## config.mk

```make
export PLATFORM = ihp-sg13g2
export DESIGN_NAME = seven_seg_scanner
export DESIGN_NICKNAME = d
export VERILOG_FILES = /design/src/rtl/seven_seg_pkg.sv /design/src/rtl/seven_seg_decoder.sv /design/src/rtl/seven_seg_scanner.sv
export SDC_FILE = /design/constraint.sdc
export NUM_CORES = 1
export LEC_CHECK = 0
export ABC_AREA = 1
export BUFFER_PORTS_ARGS = -buffer_cell sg13g2_buf_2
export CORE_ASPECT_RATIO = 1.2
export CORE_UTILIZATION = 63
export CTS_CLUSTER_DIAMETER = 40
export DETAILED_ROUTE_END_ITERATION = 10
export PLACE_DENSITY = 0.87
export SYNTH_ARGS = -nofsm -noshare
export SYNTH_HDL_FRONTEND = slang
export SYNTH_SLANG_ARGS = --single-unit
```

## constraint.sdc

```tcl
create_clock -name clk -period 3 [get_ports clk]
set_clock_uncertainty 0.15 [all_clocks]
set_input_delay 0.6 -clock clk [delete_from_list [all_inputs] [get_ports clk]]
set_output_delay 0.6 -clock clk [all_outputs]
set_load 0.01 [all_outputs]
```

## src/rtl/seven_seg_pkg.sv

```systemverilog
// rtl/seven_seg_pkg.sv - segment patterns (active-high, a=bit0) and pin polarity helper
package seven_seg_pkg;

  localparam logic [6:0] SEG_0     = 7'h3F;
  localparam logic [6:0] SEG_1     = 7'h06;
  localparam logic [6:0] SEG_2     = 7'h5B;
  localparam logic [6:0] SEG_3     = 7'h4F;
  localparam logic [6:0] SEG_4     = 7'h66;
  localparam logic [6:0] SEG_5     = 7'h6D;
  localparam logic [6:0] SEG_6     = 7'h7D;
  localparam logic [6:0] SEG_7     = 7'h07;
  localparam logic [6:0] SEG_8     = 7'h7F;
  localparam logic [6:0] SEG_9     = 7'h6F;
  localparam logic [6:0] SEG_A     = 7'h77;
  localparam logic [6:0] SEG_B     = 7'h7C;
  localparam logic [6:0] SEG_C     = 7'h39;
  localparam logic [6:0] SEG_D     = 7'h5E;
  localparam logic [6:0] SEG_E     = 7'h79;
  localparam logic [6:0] SEG_F     = 7'h71;
  localparam logic [6:0] SEG_BLANK = 7'h00;

  // Maps active-high "lit" bits to pin levels; callers truncate to their width.
  function automatic logic [7:0] to_pins(input logic [7:0] lit, input logic active_low);
    return active_low ? ~lit : lit;
  endfunction

endpackage

```

## src/rtl/seven_seg_decoder.sv

```systemverilog
// rtl/seven_seg_decoder.sv - nibble to active-high seven-segment pattern
module seven_seg_decoder
  import seven_seg_pkg::*;
(
  input  logic [3:0] nibble_i,
  input  logic       hex_mode_i,
  output logic [6:0] seg_o
);

  always_comb begin
    seg_o = SEG_BLANK;
    case (nibble_i)
      4'h0:    seg_o = SEG_0;
      4'h1:    seg_o = SEG_1;
      4'h2:    seg_o = SEG_2;
      4'h3:    seg_o = SEG_3;
      4'h4:    seg_o = SEG_4;
      4'h5:    seg_o = SEG_5;
      4'h6:    seg_o = SEG_6;
      4'h7:    seg_o = SEG_7;
      4'h8:    seg_o = SEG_8;
      4'h9:    seg_o = SEG_9;
      4'hA:    seg_o = hex_mode_i ? SEG_A : SEG_BLANK;
      4'hB:    seg_o = hex_mode_i ? SEG_B : SEG_BLANK;
      4'hC:    seg_o = hex_mode_i ? SEG_C : SEG_BLANK;
      4'hD:    seg_o = hex_mode_i ? SEG_D : SEG_BLANK;
      4'hE:    seg_o = hex_mode_i ? SEG_E : SEG_BLANK;
      default: seg_o = hex_mode_i ? SEG_F : SEG_BLANK;
    endcase
  end

endmodule

```

## src/rtl/seven_seg_scanner.sv

```systemverilog
// rtl/seven_seg_scanner.sv - time-multiplexed multi-digit seven-segment driver
module seven_seg_scanner
  import seven_seg_pkg::*;
#(
  parameter int NUM_DIGITS     = 4,
  parameter int REFRESH_DIV    = 50000,
  parameter int BLANK_CYCLES   = 2000,
  parameter int HEX_MODE       = 1,
  parameter int BLANK_LEADING  = 0,
  parameter int SEG_ACTIVE_LOW = 1,
  parameter int AN_ACTIVE_LOW  = 1
) (
  input  logic                    clk,
  input  logic                    rst,
  input  logic                    enable,
  input  logic [4*NUM_DIGITS-1:0] value,
  input  logic [NUM_DIGITS-1:0]   dp_in,
  input  logic                    load,
  output logic [6:0]              seg,
  output logic                    dp,
  output logic [NUM_DIGITS-1:0]   an,
  output logic                    frame_tick
);

  localparam int IDX_W = (NUM_DIGITS > 1) ? $clog2(NUM_DIGITS) : 1;
  localparam int PRE_W = $clog2(REFRESH_DIV);
  localparam logic [PRE_W-1:0] PRE_LAST  = PRE_W'(REFRESH_DIV - 1);
  localparam logic [PRE_W-1:0] BLANK_END = PRE_W'(BLANK_CYCLES);
  localparam logic [IDX_W-1:0] IDX_LAST  = IDX_W'(NUM_DIGITS - 1);
  localparam logic [6:0]            SEG_OFF = 7'(to_pins(8'h00, SEG_ACTIVE_LOW != 0));
  localparam logic                  DP_OFF  = 1'(to_pins(8'h00, SEG_ACTIVE_LOW != 0));
  localparam logic [NUM_DIGITS-1:0] AN_OFF  = NUM_DIGITS'(to_pins(8'h00, AN_ACTIVE_LOW != 0));

  logic [PRE_W-1:0]        pre_q, pre_d;
  logic [IDX_W-1:0]        idx_q, idx_d;
  logic [4*NUM_DIGITS-1:0] pend_val_q, pend_val_d, disp_val_q, disp_val_d;
  logic [NUM_DIGITS-1:0]   pend_dp_q, pend_dp_d, disp_dp_q, disp_dp_d;
  logic                    pend_valid_q, pend_valid_d;
  logic [6:0]              seg_q, seg_d;
  logic                    dp_q, dp_d;
  logic [NUM_DIGITS-1:0]   an_q, an_d;
  logic                    tick_q, tick_d;

  logic                    pre_wrap, frame_wrap;
  logic [3:0]              cur_nib;
  logic                    cur_dp;
  logic                    hi_nonzero;
  logic                    lead_blank;
  logic                    an_on;
  logic [NUM_DIGITS-1:0]   an_lit;
  logic [6:0]              dec_seg, seg_lit;

  always_comb begin
    pre_wrap     = enable && (pre_q == PRE_LAST);
    frame_wrap   = pre_wrap && (idx_q == IDX_LAST);
    pre_d        = pre_q;
    idx_d        = idx_q;
    pend_val_d   = pend_val_q;
    pend_dp_d    = pend_dp_q;
    pend_valid_d = pend_valid_q;
    disp_val_d   = disp_val_q;
    disp_dp_d    = disp_dp_q;
    tick_d       = frame_wrap;

    if (enable) begin
      pre_d = pre_wrap ? '0 : pre_q + PRE_W'(1);
      if (pre_wrap) begin
        idx_d = (idx_q == IDX_LAST) ? '0 : idx_q + IDX_W'(1);
      end
    end

    if (load) begin
      pend_val_d   = value;
      pend_dp_d    = dp_in;
      pend_valid_d = 1'b1;
    end

    // Display only changes between frames so a multi-digit value never tears.
    if (frame_wrap) begin
      pend_valid_d = 1'b0;
      if (load) begin
        disp_val_d = value;
        disp_dp_d  = dp_in;
      end else if (pend_valid_q) begin
        disp_val_d = pend_val_q;
        disp_dp_d  = pend_dp_q;
      end
    end
  end

  always_comb begin
    cur_nib    = 4'h0;
    cur_dp     = 1'b0;
    hi_nonzero = 1'b0;
    an_lit     = '0;
    for (int i = 0; i < NUM_DIGITS; i++) begin
      if (idx_q == IDX_W'(i)) begin
        cur_nib   = disp_val_q[4*i +: 4];
        cur_dp    = disp_dp_q[i];
        an_lit[i] = 1'b1;
      end
      if ((IDX_W'(i) >= idx_q) && (disp_val_q[4*i +: 4] != 4'h0)) begin
        hi_nonzero = 1'b1;
      end
    end
    lead_blank = (BLANK_LEADING != 0) && (idx_q != '0) && !hi_nonzero;
    seg_lit    = lead_blank ? SEG_BLANK : dec_seg;
    an_on      = enable && (pre_q >= BLANK_END);
    seg_d      = 7'(to_pins({1'b0, seg_lit}, SEG_ACTIVE_LOW != 0));
    dp_d       = 1'(to_pins({7'b0, cur_dp}, SEG_ACTIVE_LOW != 0));
    an_d       = NUM_DIGITS'(to_pins(8'(an_on ? an_lit : '0), AN_ACTIVE_LOW != 0));
  end

  seven_seg_decoder u_decoder (
    .nibble_i   (cur_nib),
    .hex_mode_i (HEX_MODE != 0),
    .seg_o      (dec_seg)
  );

  always_ff @(posedge clk) begin
    if (rst) begin
      pre_q        <= '0;
      idx_q        <= '0;
      pend_val_q   <= '0;
      pend_dp_q    <= '0;
      pend_valid_q <= 1'b0;
      disp_val_q   <= '0;
      disp_dp_q    <= '0;
      seg_q        <= SEG_OFF;
      dp_q         <= DP_OFF;
      an_q         <= AN_OFF;
      tick_q       <= 1'b0;
    end else begin
      pre_q        <= pre_d;
      idx_q        <= idx_d;
      pend_val_q   <= pend_val_d;
      pend_dp_q    <= pend_dp_d;
      pend_valid_q <= pend_valid_d;
      disp_val_q   <= disp_val_d;
      disp_dp_q    <= disp_dp_d;
      seg_q        <= seg_d;
      dp_q         <= dp_d;
      an_q         <= an_d;
      tick_q       <= tick_d;
    end
  end

  assign seg        = seg_q;
  assign dp         = dp_q;
  assign an         = an_q;
  assign frame_tick = tick_q;

endmodule

```

Yosys cells after proc, flatten, opt, wreduce, memory -nomap -nowiden
Cells that the tools add are included.
Widths: inputs -> output; s select.
{"block": "classes", "reduce_logical": 9, "n_eq_ne": 18, "mux": 20, "n_shift": 0, "n_mul": 0, "n_addsub": 2, "magnitude_cmp": 1, "bitwise_logic": 3, "n_div": 0}
{"op": "$pmux 7 s15", "count": 1}
{"op": "$mux 16", "count": 3}
{"op": "$eq 4x4->1 const B", "count": 7}
{"op": "$mux 4", "count": 7}
{"op": "$add 16x1->16 const B", "count": 1}
{"op": "$eq 16x16->1 const B", "count": 1}
{"op": "$eq 4x3->1 const B", "count": 4}
{"op": "$ge 16x11->1 const B", "count": 1}
{"op": "$eq 4x2->1 const B", "count": 2}
{"op": "$mux 1", "count": 8}
{"op": "$not 7->7", "count": 1}
{"op": "$eq 2x2->1 const B", "count": 2}
{"op": "$eq 4x1->1 const B", "count": 1}
{"op": "$logic_not 4->1", "count": 1}
{"op": "$not 4->4", "count": 1}
{"op": "$reduce_and 2->1", "count": 2}
{"op": "$logic_and 1x1->1", "count": 3}
{"op": "$add 2x1->2 const B", "count": 1}
{"op": "$eq 2x1->1 const B", "count": 1}
{"op": "$logic_not 2->1", "count": 1}
{"op": "$mux 2", "count": 1}
{"op": "$reduce_bool 2->1", "count": 1}
{"op": "$reduce_or 2->1", "count": 1}
{"op": "$not 1->1", "count": 1}
{"block": "totals", "ff_bits": 72, "latchBits": 0, "input_bits": 24, "mem_count": 0, "ram_bits": 0, "rom_bits": 0, "output_inout_bits": 13}

Logic depth before layout (Yosys ltp)
Gate-level depths: netlist of run 1.
{"block": "logic_depth", "ltp_word": 8, "mapped_depth": 12, "ltp_nobuf": 12}

By module
A second synthesis of run 1 with hierarchy kept.
{"block": "hier_totals", "hier_cells": 443, "hier_area_um2": 6551.5}
{"mod": "seven_seg_scanner", "cells_each": 395, "area_per_inst_um2": 6145.1, "n_inst": 1, "seq_area_each_um2": 3527.2}
{"mod": "seven_seg_decoder", "cells_each": 48, "area_per_inst_um2": 406.4, "n_inst": 1, "seq_area_each_um2": 0.0}

Least setup slack after synthesis of run 1
OpenSTA, ideal clock, no wires.
{"block": "synth_timing", "path_kind": "input-to-reg", "start": "input enable", "end": "register pre_q[14]", "setup_slack_ns": 1.329, "path_stages": 7, "t_arrival_ns": 1.402, "cell_sequence": "nand2_2 -> nor2b_2 -> nand4_1 -> nor4_2 -> nand2_2 -> nand2_1 -> nor2b_2"}
{"block": "synth_via", "elab_chain_cells": 2}
{"element": "start: declaration", "line_no": "seven_seg_scanner.sv:15", "rtl": "input logic enable,"}
{"element": "$logic_and 1x1->1", "line_no": "seven_seg_scanner.sv:54", "rtl": "pre_wrap = enable && (pre_q == PRE_LAST);"}
{"element": "$mux 16", "line_no": "seven_seg_scanner.sv:66", "rtl": "pre_d = pre_wrap ? '0 : pre_q + PRE_W'(1);"}
{"element": "end signal: assignment", "line_no": "seven_seg_scanner.sv:134", "rtl": "pre_q <= pre_d;"}
{"element": "end: declaration", "line_no": "seven_seg_scanner.sv:34", "rtl": "logic [PRE_W-1:0] pre_q, pre_d;"}
Parallel ways exist; a longest one is shown, timed or not.
A chain may end at the register's enable or synchronous reset.

Final worst setup path of run 1
{"block": "layout_timing", "start": "register pre_q[14]", "end": "register disp_dp_q[2]"}
{"block": "layout_via", "elab_chain_cells": 4}
{"element": "$eq 16x16->1", "line_no": "seven_seg_scanner.sv:54"}
{"element": "$logic_and 1x1->1", "line_no": "seven_seg_scanner.sv:54"}
{"element": "$logic_and 1x1->1", "line_no": "seven_seg_scanner.sv:55", "rtl": "frame_wrap = pre_wrap && (idx_q == IDX_LAST);"}
{"element": "$reduce_and 2->1 (no source line)"}
{"element": "end signal: assignment", "line_no": "seven_seg_scanner.sv:140", "rtl": "disp_dp_q <= disp_dp_d;"}
{"element": "end: declaration", "line_no": "seven_seg_scanner.sv:37", "rtl": "logic [NUM_DIGITS-1:0] pend_dp_q, pend_dp_d, disp_dp_q, disp_dp_d;"}
Every way passes these cells.

==> reports/results.txt, run 1 <==
post_cts resized = 0
diode count = 0
clk root buf = buf_4
drt pass-1 iters = 4
Max Cap Viol = 0
synth unique cells = 25
dpl ws = 958 ps
Detail Route Antenna Nets = 0
CTS tree = built
Critical Path Max Stage Delay = 300 ps
Area Overhead vs Synth = 19.6%
CP Data Arrival Time = 1850 ps
Synth Cell Area = 0.00653 mm²
layout cell share with drive strength beyond 1 = 10.3%
initial antenna violation count = 0
1st-iter DRT viols = 194
top layer reached by signal wires = Metal4
routed wl Metal4 = 699 µm
Post-CTS Hold Buffers = 0
failing checks = fanout limit
post-route setup slack = 1220 ps
IO buf count = 36
Chip Width = 128 µm
Leak Pwr = 186 nW
sequential cell area = 0.00353 mm²
WP buf/inv = 3
area occupied by multi-input gates = 0.00244 mm²
Tapcells = 0
synthesis-stage register bit count = 72
CP required = 3070 ps
Clock Latency Late Sink = 330 ps
Placement Rows = 29
Metal3 Routed Length = 3940 µm
Crit. End Element = flop
CP most frequent cell = buf_1
Total Wirelength = 10300 µm
run status = complete, but fails checks
GRT Resource Usage Total = 8.18%
final core occ = 76.9%
RSZ-0062 raised after global routing = no
max_slew headroom = 85.9%
Hold Vio Cnt, Final = 0
largest net degree at the start of global routing = 17
crit path max fanout = 8
dpl hpwl = 8120 µm
type of origin of the critical path = flop
sequential element share of the synthesized area = 54.0%
synth warn = 1
core box area = 0.0102 mm²
pins over their fanout limit = 1
Post-Layout Cell Count = 584
gpl congestion = 0.473
Fill cells = 450
DR vias = 3072
initial core utilization = 64.3%
Metal2 wire length = 5700 µm
Max rail drop VDD = 3120 µV
Worst Hold Class = flop to flop
Fmax = 563 MHz
Final setup viols = 0
pins over their slew limit = 0
die area = 0.0188 mm²
Top FF cell, synth = dfrbpq_1
Top delay family on crit path = simple AND/OR/NAND/NOR gates
IO Pins = 37
Post-CTS Setup Bufs = 0
first-pass GRT wire length = 17300 µm
CTS buffer count = 17
die height = 147 µm
CTS sink cnt = 72
gr ovfl total = 0
critical path, cell by cell = nand2_1, inv_1, nand3_1, nor3_1, nand4_1, buf_1, buf_1, o21ai_1, nor2_1
Worst-path clk slew = 30 ps
vias in the first global route = 3048
total negative slack = 0 ps
P per Cell Area = 265 mW/mm²
final worst path period share = 59.2%
worst-margin pin slew = 354 ps
cell count after synthesis = 451
DR WL/cell = 17.7 µm
htree depth = 4
WS Path Type = flop to flop
CTS max path bufs = 2
synthesized area per cell = 14.5 µm²
total chip power = 2.07 mW
DRC = 0
Critical-path top delay cell = nand4_1
Vias per Instance = 5.26
minimum clock period = 1780 ps
Post-Place Cells = 559
Final #Nets = 602
layout make-up:
| class | instances | area share (%) |
|---|---|---|
| clock buffers | 17 | 5.02 |
| clock inverters | 8 | 0.557 |
| inverters | 77 | 5.39 |
| multi-input cells | 283 | 31.2 |
| flip-flops and latches | 72 | 45.2 |
| tie cells | 72 | 6.69 |
| repair buffers | 55 | 5.95 |
worst paths after layout:
path	startpoint	to	slack, ps	depth (start not counted)
max	pre_q[14]$_SDFFE_PP0P_	disp_dp_q[2]$_SDFFE_PP0P_	1220	9
min	disp_val_q[2]$_SDFFE_PP0P_	disp_val_q[2]$_SDFFE_PP0P_	140	2
max reg2reg	pre_q[14]$_SDFFE_PP0P_	disp_dp_q[2]$_SDFFE_PP0P_	1220	9
min reg2reg	disp_val_q[2]$_SDFFE_PP0P_	disp_val_q[2]$_SDFFE_PP0P_	140	2
synthesized netlist by cell type (4+ instances only):
| cell type | count | share of area [%] |
|---|---|---|
| o21ai_1 | 32 | 4.4 |
| nand2b_1 | 4 | 0.56 |
| buf_2 | 4 | 0.56 |
| a21o_1 | 21 | 4.1 |
| nor2b_1 | 11 | 1.5 |
| a21oi_1 | 22 | 3.1 |
| buf_1 | 14 | 1.6 |
| nor3_1 | 22 | 3.1 |
| inv_1 | 76 | 6.3 |
| nand4_1 | 5 | 0.83 |
| nor2_1 | 86 | 9.6 |
| nand2_1 | 57 | 6.3 |
| nand3_1 | 9 | 1.2 |
| dfrbpq_1 | 72 | 54 |
power breakdown:
group | switching [mW] | internal, mW | total [mW]
Sequential | 0.00474 | 1.31 | 1.31
Clock | 0.259 | 0.410 | 0.669
Combinational | 0.0528 | 0.0318 | 0.0846
per-stage QoR:
step	hold slack (ps)	cell area [µm²]
4_1_cts	144	7810
3_3_place_gp	129	7380
2_1_floorplan	117	7050
6_report	140	7810
5_1_grt	156	7810
3_5_place_dp	133	7380
cells in the final DEF, fill, tap and decap left out, types with 4 or more instances in the layout:
cell	count
tiehi	72
inv_1	84
dfrbpq_1	72
nor2_1	86
nand2_1	57
o21ai_1	32
nand2b_1	4
buf_8	16
a21o_1	21
a21oi_1	22
nor2b_1	11
buf_1	19
nand3_1	9
nand4_1	5
nor3_1	22
buf_2	36
flip-flops by register name, summed over array words and instances, names as in the netlist:
register,flops
disp_val_q,16
pend_val_q,16
pre_q,16
seg,7
an,4
disp_dp_q,4
pend_dp_q,4
idx_q,2
dp,1
frame_tick,1
pend_valid_q,1
layer usage:
metal	vias up	track usage [%]
Metal1	1654	-
Metal2	1306	21.8
Metal3	112	11.4
Metal4	0	0.713
Metal5	-	0
logic make-up (layout without fill, tap and decap cells):
logic type             count (synthesis)  after routing  synth area share [%]
AO/OA/AOI/OAI                         78             78                  12.1
XOR/XNOR                               1              1                 0.222
buffers and inverters                 95            157                  8.55
flip-flops                            72             72                  54.0
other                                  1             72                 0.111
AND/OR/NAND/NOR                      204            204                  25.0
tightest hold or removal path, cell delays in order, from the launching register on:
cell and delay (ps):
dfrbpq_1 180, a21oi_1 50, nor2_1 30
Power figures use the tool's default switching activity.
==> run 2: changes to the inputs <==
--- a/config.mk
+++ b/config.mk
@@ -8,10 +8,10 @@
 export ABC_AREA = 1
 export BUFFER_PORTS_ARGS = -buffer_cell sg13g2_buf_2
 export CORE_ASPECT_RATIO = 1.2
-export CORE_UTILIZATION = 63
+export CORE_UTILIZATION = 59
 export CTS_CLUSTER_DIAMETER = 40
 export DETAILED_ROUTE_END_ITERATION = 10
-export PLACE_DENSITY = 0.87
+export PLACE_DENSITY = 0.82
 export SYNTH_ARGS = -nofsm -noshare
 export SYNTH_HDL_FRONTEND = slang
 export SYNTH_SLANG_ARGS = --single-unit
==> constraint.sdc (replaced) <==
create_clock -name clk -period 1.65 [get_ports clk]
set_clock_uncertainty 0.15 [all_clocks]
set_input_delay 0.33 -clock clk [delete_from_list [all_inputs] [get_ports clk]]
set_output_delay 0.33 -clock clk [all_outputs]
set_load 0.01 [all_outputs]
==> run 2 against run 1 <==
Effect of this change:
- the run still ends with fanout limit unresolved
- clock power increased by 81%
- final cell count increased by 1.0%
- non-clock buffer count increased by 6
- die area increased by 5.0%
- worst setup slack got worse by 1100 ps
- register-to-register slack got worse by 1100 ps
- first-iteration DRC count decreased by 23%
- sequential cell count unchanged
- sequential share of layout area decreased by 0.38 points
- maximum frequency increased by 17%
- final area increased by 0.86%
- critical path type unchanged
- critical endpoint is now disp_val_q[1]$_SDFFE_PP0P_
- largest cell class unchanged
==> reports/results.txt, run 2 (same netlist as run 1, synthesis figures left out) <==
run status = complete, but fails checks
failing checks = fanout limit
worst setup path endpoint = disp_val_q[1]$_SDFFE_PP0P_
Critical-path top delay cell = nor2_1
largest registers = disp_val_q (16), pend_val_q (16), pre_q (16)
Area Overhead vs Synth = 20.6%
Post-CTS Hold Buffers = 0 (unchanged)
DR WL/cell = 17.8 µm (+0.25%)
GRT Resource Usage Total = 8.02% (-0.16 points)
Fmax = 660 MHz (+17%)
Clock Latency Late Sink = 330 ps (about the same)
clk root buf = buf_4
Post-Place Cells = 565 (+1.1%)
Critical Path Max Stage Delay = 220 ps (-80 ps)
total negative slack = 0 ps (unchanged)
gpl congestion = 0.478 (+1.1%)
design area = 0.00788 mm² (+0.86%)
Sw Pwr = 0.568 mW (+79%)
CP Data Arrival Time = 1570 ps (-280 ps)
dpl ws = 63.6 ps (-895 ps)
vias in the first global route = 3053 (+0.16%)
initial core utilization = 60.3% (-4.0 points)
DRC = 0 (unchanged)
type of origin of the critical path = flop
crit path max fanout = 8 (unchanged)
CTS max path bufs = 2 (unchanged)
Placement Rows = 30 (+3.4%)
CTS sink cnt = 72 (unchanged)
IO Pins = 37 (unchanged)
sequential cell area = 0.00353 mm² (unchanged)
drt pass-1 iters = 4 (unchanged)
Leak Pwr = 224 nW (+20%)
part of the power in combinational logic = 4.1% (about the same)
hold_ws = 55.6 ps (-84.2 ps)
Crit. End Element = flop
worst-margin pin slew = 269 ps (-84.6 ps)
Vias per Instance = 5.09 (-3.3%)
CP most frequent cell = nor2_1
die area = 0.0197 mm² (+5.0%)
reg2reg path depth = 7 (-2)
1st-iter DRT viols = 150 (-23%)
minimum clock period = 1520 ps (-261 ps)
WP buf/inv = 2 (-1)
diode count = 0 (unchanged)
Max rail drop VDD = 6500 µV (+110%)
core box area = 0.0108 mm² (+6.7%)
area occupied by multi-input gates = 0.00245 mm² (+0.30%)
Sw Share = 15.1% (-0.18 points)
initial antenna violation count = 0 (unchanged)
pins over their slew limit = 0 (unchanged)
CP required = 1710 ps (-1360 ps)
instance count on the critical path = 7 (-2)
placed instance area = 0.00744 mm² (+0.81%)
Chip Width = 131 µm (+2.4%)
die height = 150 µm (+2.5%)
Hold Crit Start = rst
P per Cell Area = 476 mW/mm² (+80%)
Detail Route Antenna Nets = 0 (unchanged)
most frequent cells in the layout = nor2_1, inv_1, dfrbpq_1, tiehi, nand2_1
critical path, cell by cell = inv_1, nor4_1, nand4_1, nor2_1, buf_2, a21oi_1, nor2_1
Final setup viols = 0 (unchanged)
IO buf count = 36 (unchanged)
RR Endpoint = disp_val_q[1]$_SDFFE_PP0P_
htree depth = 4 (unchanged)
Post-Layout Cell Count = 590 (+1.0%)
max_slew headroom = 89.3% (+3.4 points)
Top delay family on crit path = simple AND/OR/NAND/NOR gates
Total Wirelength = 10500 µm (+1.3%)
post-route setup slack = 134 ps (-1090 ps)
commonest non-fill, non-tap cell in the layout = nor2_1
CTS buffer count = 17 (unchanged)
Power Internal = 3.19 mW (+82%)
layout cell share with drive strength beyond 1 = 11.5% (+1.3 points)
Worst Hold Class = primary input to flop
final core occ = 72.7% (-4.2 points)
Flop pwr share = 63.7% (about the same)
DR vias = 3001 (-2.3%)
dpl hpwl = 8170 µm (+0.55%)
Fill cells = 500 (+11%)
Clock power frac = 32.2% (about the same)
CTS tree = built
final worst path period share = 91.9% (+33 points)
Max Cap Viol = 0 (unchanged)
WS Path Type = flop to flop
largest net degree at the start of global routing = 17 (unchanged)
Hold Vio Cnt, Final = 0 (unchanged)
Final #Nets = 608 (+1.0%)
Tapcells = 0 (unchanged)
pins over their fanout limit = 1 (unchanged)
Worst-path clk slew = 30 ps (about the same)
r2r setup slk = 130 ps (-1090 ps)
gr ovfl total = 0 (unchanged)
crit path from = pre_q[6]$_SDFFE_PP0P_
total chip power = 3.75 mW (+81%)
first-pass GRT wire length = 17700 µm (+2.5%)
RR Startpoint = pre_q[6]$_SDFFE_PP0P_
[run 2: worst min-delay path by stage]
stage                                 end  slack, ps  cells past startpoint
6_report            idx_q[1]$_SDFFE_PP0P_         60                      2
5_1_grt             idx_q[1]$_SDFFE_PP0P_         40                      2
4_1_cts             pre_q[0]$_SDFFE_PP0P_         50                      3
3_5_place_dp   disp_val_q[8]$_SDFFE_PP0P_        130                      2
3_3_place_gp   disp_val_q[5]$_SDFFE_PP0P_        130                      2
2_1_floorplan  disp_val_q[5]$_SDFFE_PP0P_        120                      2
[run 2: power groups by stage]
stage	registers, mW	logic (mW)	clock network, mW
floorplan	2.41	0.102	0
global placement	2.41	0.148	0
detailed placement	2.41	0.151	0
CTS	2.39	0.152	1.24
global route	2.39	0.179	1.33
finish	2.39	0.154	1.21
[run 2: worst reg2reg max path, stage by stage, from the launching register on]
cell,delay (ps)
dfrbpq_1,200
inv_1,100
nor4_1,200
nand4_1,200
nor2_1,220
buf_2,180
a21oi_1,80
nor2_1,80
[run 2: cell type report]
type | instances | area share (%)
sequential | 72 | 44.8
multi-input combinational | 283 | 31.1
timing repair buffer | 61 | 6.66
tie | 72 | 6.63
inverter | 77 | 5.34
clock buffer | 17 | 4.97
clock inverter | 8 | 0.553
[run 2: what timing repair did]
action	4_1_cts	5_1_grt
endpoints found under the setup margin	0	3
gates resized for setup	0	2
setup buffers	0	0
[run 2: layer usage]
metal | part of all wire, % | track usage (%) | routed length, µm
Metal5 | 0.067 | 0 | 7
Metal4 | 5.2 | 0.350 | 547
Metal3 | 38 | 10.9 | 4010
Metal2 | 56 | 22.8 | 5910
==> run 3: changes to the inputs <==
--- a/config.mk
+++ b/config.mk
@@ -7,11 +7,13 @@
 export LEC_CHECK = 0
 export ABC_AREA = 1
 export BUFFER_PORTS_ARGS = -buffer_cell sg13g2_buf_2
+export CAP_MARGIN = 15
 export CORE_ASPECT_RATIO = 1.2
 export CORE_UTILIZATION = 59
 export CTS_CLUSTER_DIAMETER = 40
 export DETAILED_ROUTE_END_ITERATION = 10
-export PLACE_DENSITY = 0.82
+export PLACE_DENSITY = 0.91
+export SKIP_LAST_GASP = 1
 export SYNTH_ARGS = -nofsm -noshare
 export SYNTH_HDL_FRONTEND = slang
 export SYNTH_SLANG_ARGS = --single-unit
==> run 3 against run 2 <==
Effect of this change:
- the flow still finishes with violations (fanout limit)
- sequential share of layout area stayed put
- register-to-register slack hardly changed
- critical endpoint is now disp_val_q[8]$_SDFFE_PP0P_
- count of clock-buffer cells in the layout stayed put
- sequential power hardly changed
- final area stayed put
- via count is 3.1% higher
- worst setup slack worse by 3.1 ps
- die area stayed put
- core utilization stayed put
- first-iteration DRC count is 39% higher
- clock power hardly changed
==> reports/results.txt, run 3 (same netlist as run 1, synthesis figures left out) <==
pins over their fanout limit = 1 (unchanged)
Fill cells = 496 (-0.80%)
CTS sink cnt = 72 (unchanged)
Detail Route Antenna Nets = 0 (unchanged)
Power Internal = 3.18 mW (about the same)
largest net degree at the start of global routing = 17 (unchanged)
Final #Nets = 608 (unchanged)
final worst path period share = 92.1% (+0.19 points)
1st-iter DRT viols = 208 (+39%)
Hold Vio Cnt, Final = 0 (unchanged)
GRT Resource Usage Total = 7.90% (-0.12 points)
Sw Pwr = 0.568 mW (about the same)
crit path from = pre_q[14]$_SDFFE_PP0P_
DR vias = 3095 (+3.1%)
area occupied by multi-input gates = 0.00244 mm² (-0.15%)
dpl ws = 50.0 ps (-13.6 ps)
gpl congestion = 0.493 (+3.1%)
first-pass GRT wire length = 17300 µm (-2.2%)
drt pass-1 iters = 4 (unchanged)
die area = 0.0197 mm² (unchanged)
sequential cell area = 0.00353 mm² (unchanged)
CTS max path bufs = 2 (unchanged)
hold_ws = 36.4 ps (-19.2 ps)
Crit. End Element = flop
Clock power frac = 32.1% (about the same)
die height = 150 µm (unchanged)
run status = complete, but fails checks
Final setup viols = 0 (unchanged)
Clock Latency Late Sink = 330 ps (about the same)
layout cell share with drive strength beyond 1 = 10.8% (-0.68 points)
Tapcells = 0 (unchanged)
initial core utilization = 60.3% (unchanged)
Chip Width = 131 µm (unchanged)
Post-CTS Setup Bufs = 0 (unchanged)
commonest non-fill, non-tap cell in the layout = nor2_1
r2r setup slk = 130 ps (about the same)
Vias per Instance = 5.25 (+3.1%)
IO buf count = 36 (unchanged)
gr ovfl total = 0 (unchanged)
Max rail drop VDD = 6170 µV (-5.1%)
largest registers = disp_val_q (16), pend_val_q (16), pre_q (16)
total chip power = 3.75 mW (about the same)
failing checks = fanout limit
diode count = 0 (unchanged)
initial antenna violation count = 0 (unchanged)
CTS buffer count = 17 (unchanged)
reg2reg path depth = 9 (+2)
minimum clock period = 1520 ps (+3.13 ps)
Area Overhead vs Synth = 20.6% (unchanged)
Max Cap Viol = 0 (unchanged)
Sw Share = 15.1% (about the same)
most frequent cells in the layout = nor2_1, inv_1, dfrbpq_1, tiehi, nand2_1
total negative slack = 0 ps (unchanged)
worst-margin pin slew = 258 ps (-11.0 ps)
dpl hpwl = 8160 µm (about the same)
Leak Pwr = 226 nW (+1.1%)
core box area = 0.0108 mm² (unchanged)
CP Data Arrival Time = 1590 ps (+20 ps)
Placement Rows = 30 (unchanged)
crit path max fanout = 8 (unchanged)
Flop pwr share = 63.7% (about the same)
post-route setup slack = 131 ps (-3.13 ps)
RR Endpoint = disp_val_q[8]$_SDFFE_PP0P_
Fmax = 658 MHz (-0.21%)
part of the power in combinational logic = 4.2% (about the same)
Post-CTS Hold Buffers = 0 (unchanged)
vias in the first global route = 3001 (-1.7%)
RSZ-0062 raised after global routing = no
pins over their slew limit = 0 (unchanged)
Worst Hold Class = primary input to flop
type of origin of the critical path = flop
clk root buf = buf_4
RR Startpoint = pre_q[14]$_SDFFE_PP0P_
P per Cell Area = 476 mW/mm² (about the same)
Worst-path clk slew = 30 ps (about the same)
CP required = 1720 ps (about the same)
DRC = 0 (unchanged)
IO Pins = 37 (unchanged)
CTS tree = built
worst setup path endpoint = disp_val_q[8]$_SDFFE_PP0P_
DR WL/cell = 17.7 µm (-0.11%)
max_slew headroom = 89.7% (+0.44 points)
htree depth = 4 (unchanged)
WS Path Type = flop to flop
Total Wirelength = 10500 µm (-0.11%)
[run 3: area by class of cell]
class	instances	share of cell area [%]
flip-flops and latches	72	44.8
multi-input cells	283	31.0
repair buffers	61	6.70
tie cells	72	6.63
inverters	77	5.34
clock buffers	17	4.97
clock inverters	8	0.553
[run 3: power by group through the flow]
stage | Clock [mW] | Combinational (mW) | Sequential (mW)
6_report | 1.21 | 0.157 | 2.39
5_1_grt | 1.31 | 0.179 | 2.39
4_1_cts | 1.24 | 0.153 | 2.39
3_5_place_dp | 0 | 0.151 | 2.41
3_3_place_gp | 0 | 0.147 | 2.41
2_1_floorplan | 0 | 0.102 | 2.41
[run 3: critical path, stage by stage, from the launching register on]
cell      delay (ps)
dfrbpq_1         210
nand2_1           90
inv_1             80
nand3_1           80
nor3_1           180
nand4_1          150
buf_2            150
buf_1            150
o21ai_1          120
nor2_1            50
[run 3: metal layers]
metal   up-vias  routed length, µm  track usage, %
Metal1     1671                  -               -
Metal2     1338               5830            22.4
Metal5        -                  0               0
Metal3       86               4060            10.5
Metal4        0                571           0.650
[run 3: worst min-delay path by stage]
stage / startpoint / to / slack [ps] / cells after the start
floorplan: disp_val_q[5]$_SDFFE_PP0P_ / disp_val_q[5]$_SDFFE_PP0P_ / 120 / 2
global placement: disp_val_q[5]$_SDFFE_PP0P_ / disp_val_q[5]$_SDFFE_PP0P_ / 130 / 2
detailed placement: disp_val_q[5]$_SDFFE_PP0P_ / disp_val_q[5]$_SDFFE_PP0P_ / 130 / 2
CTS: rst / pre_q[3]$_SDFFE_PP0P_ / 20 / 2
global route: rst / pre_q[3]$_SDFFE_PP0P_ / 10 / 2
finish: rst / pre_q[3]$_SDFFE_PP0P_ / 40 / 2
[run 3: per-stage QoR]
step	instances	area (µm²)	util, %
6_report	590	7880	72.7
2_1_floorplan	522	7050	-
4_1_cts	590	7870	72.7
3_5_place_dp	565	7440	68.7
5_1_grt	590	7880	72.7
3_3_place_gp	565	7440	68.7
[run 3: repair_timing]
item	4_1_cts	5_1_grt
resized for setup	0	1
setup endpoints to repair	0	1
hold endpoints to repair	0	0
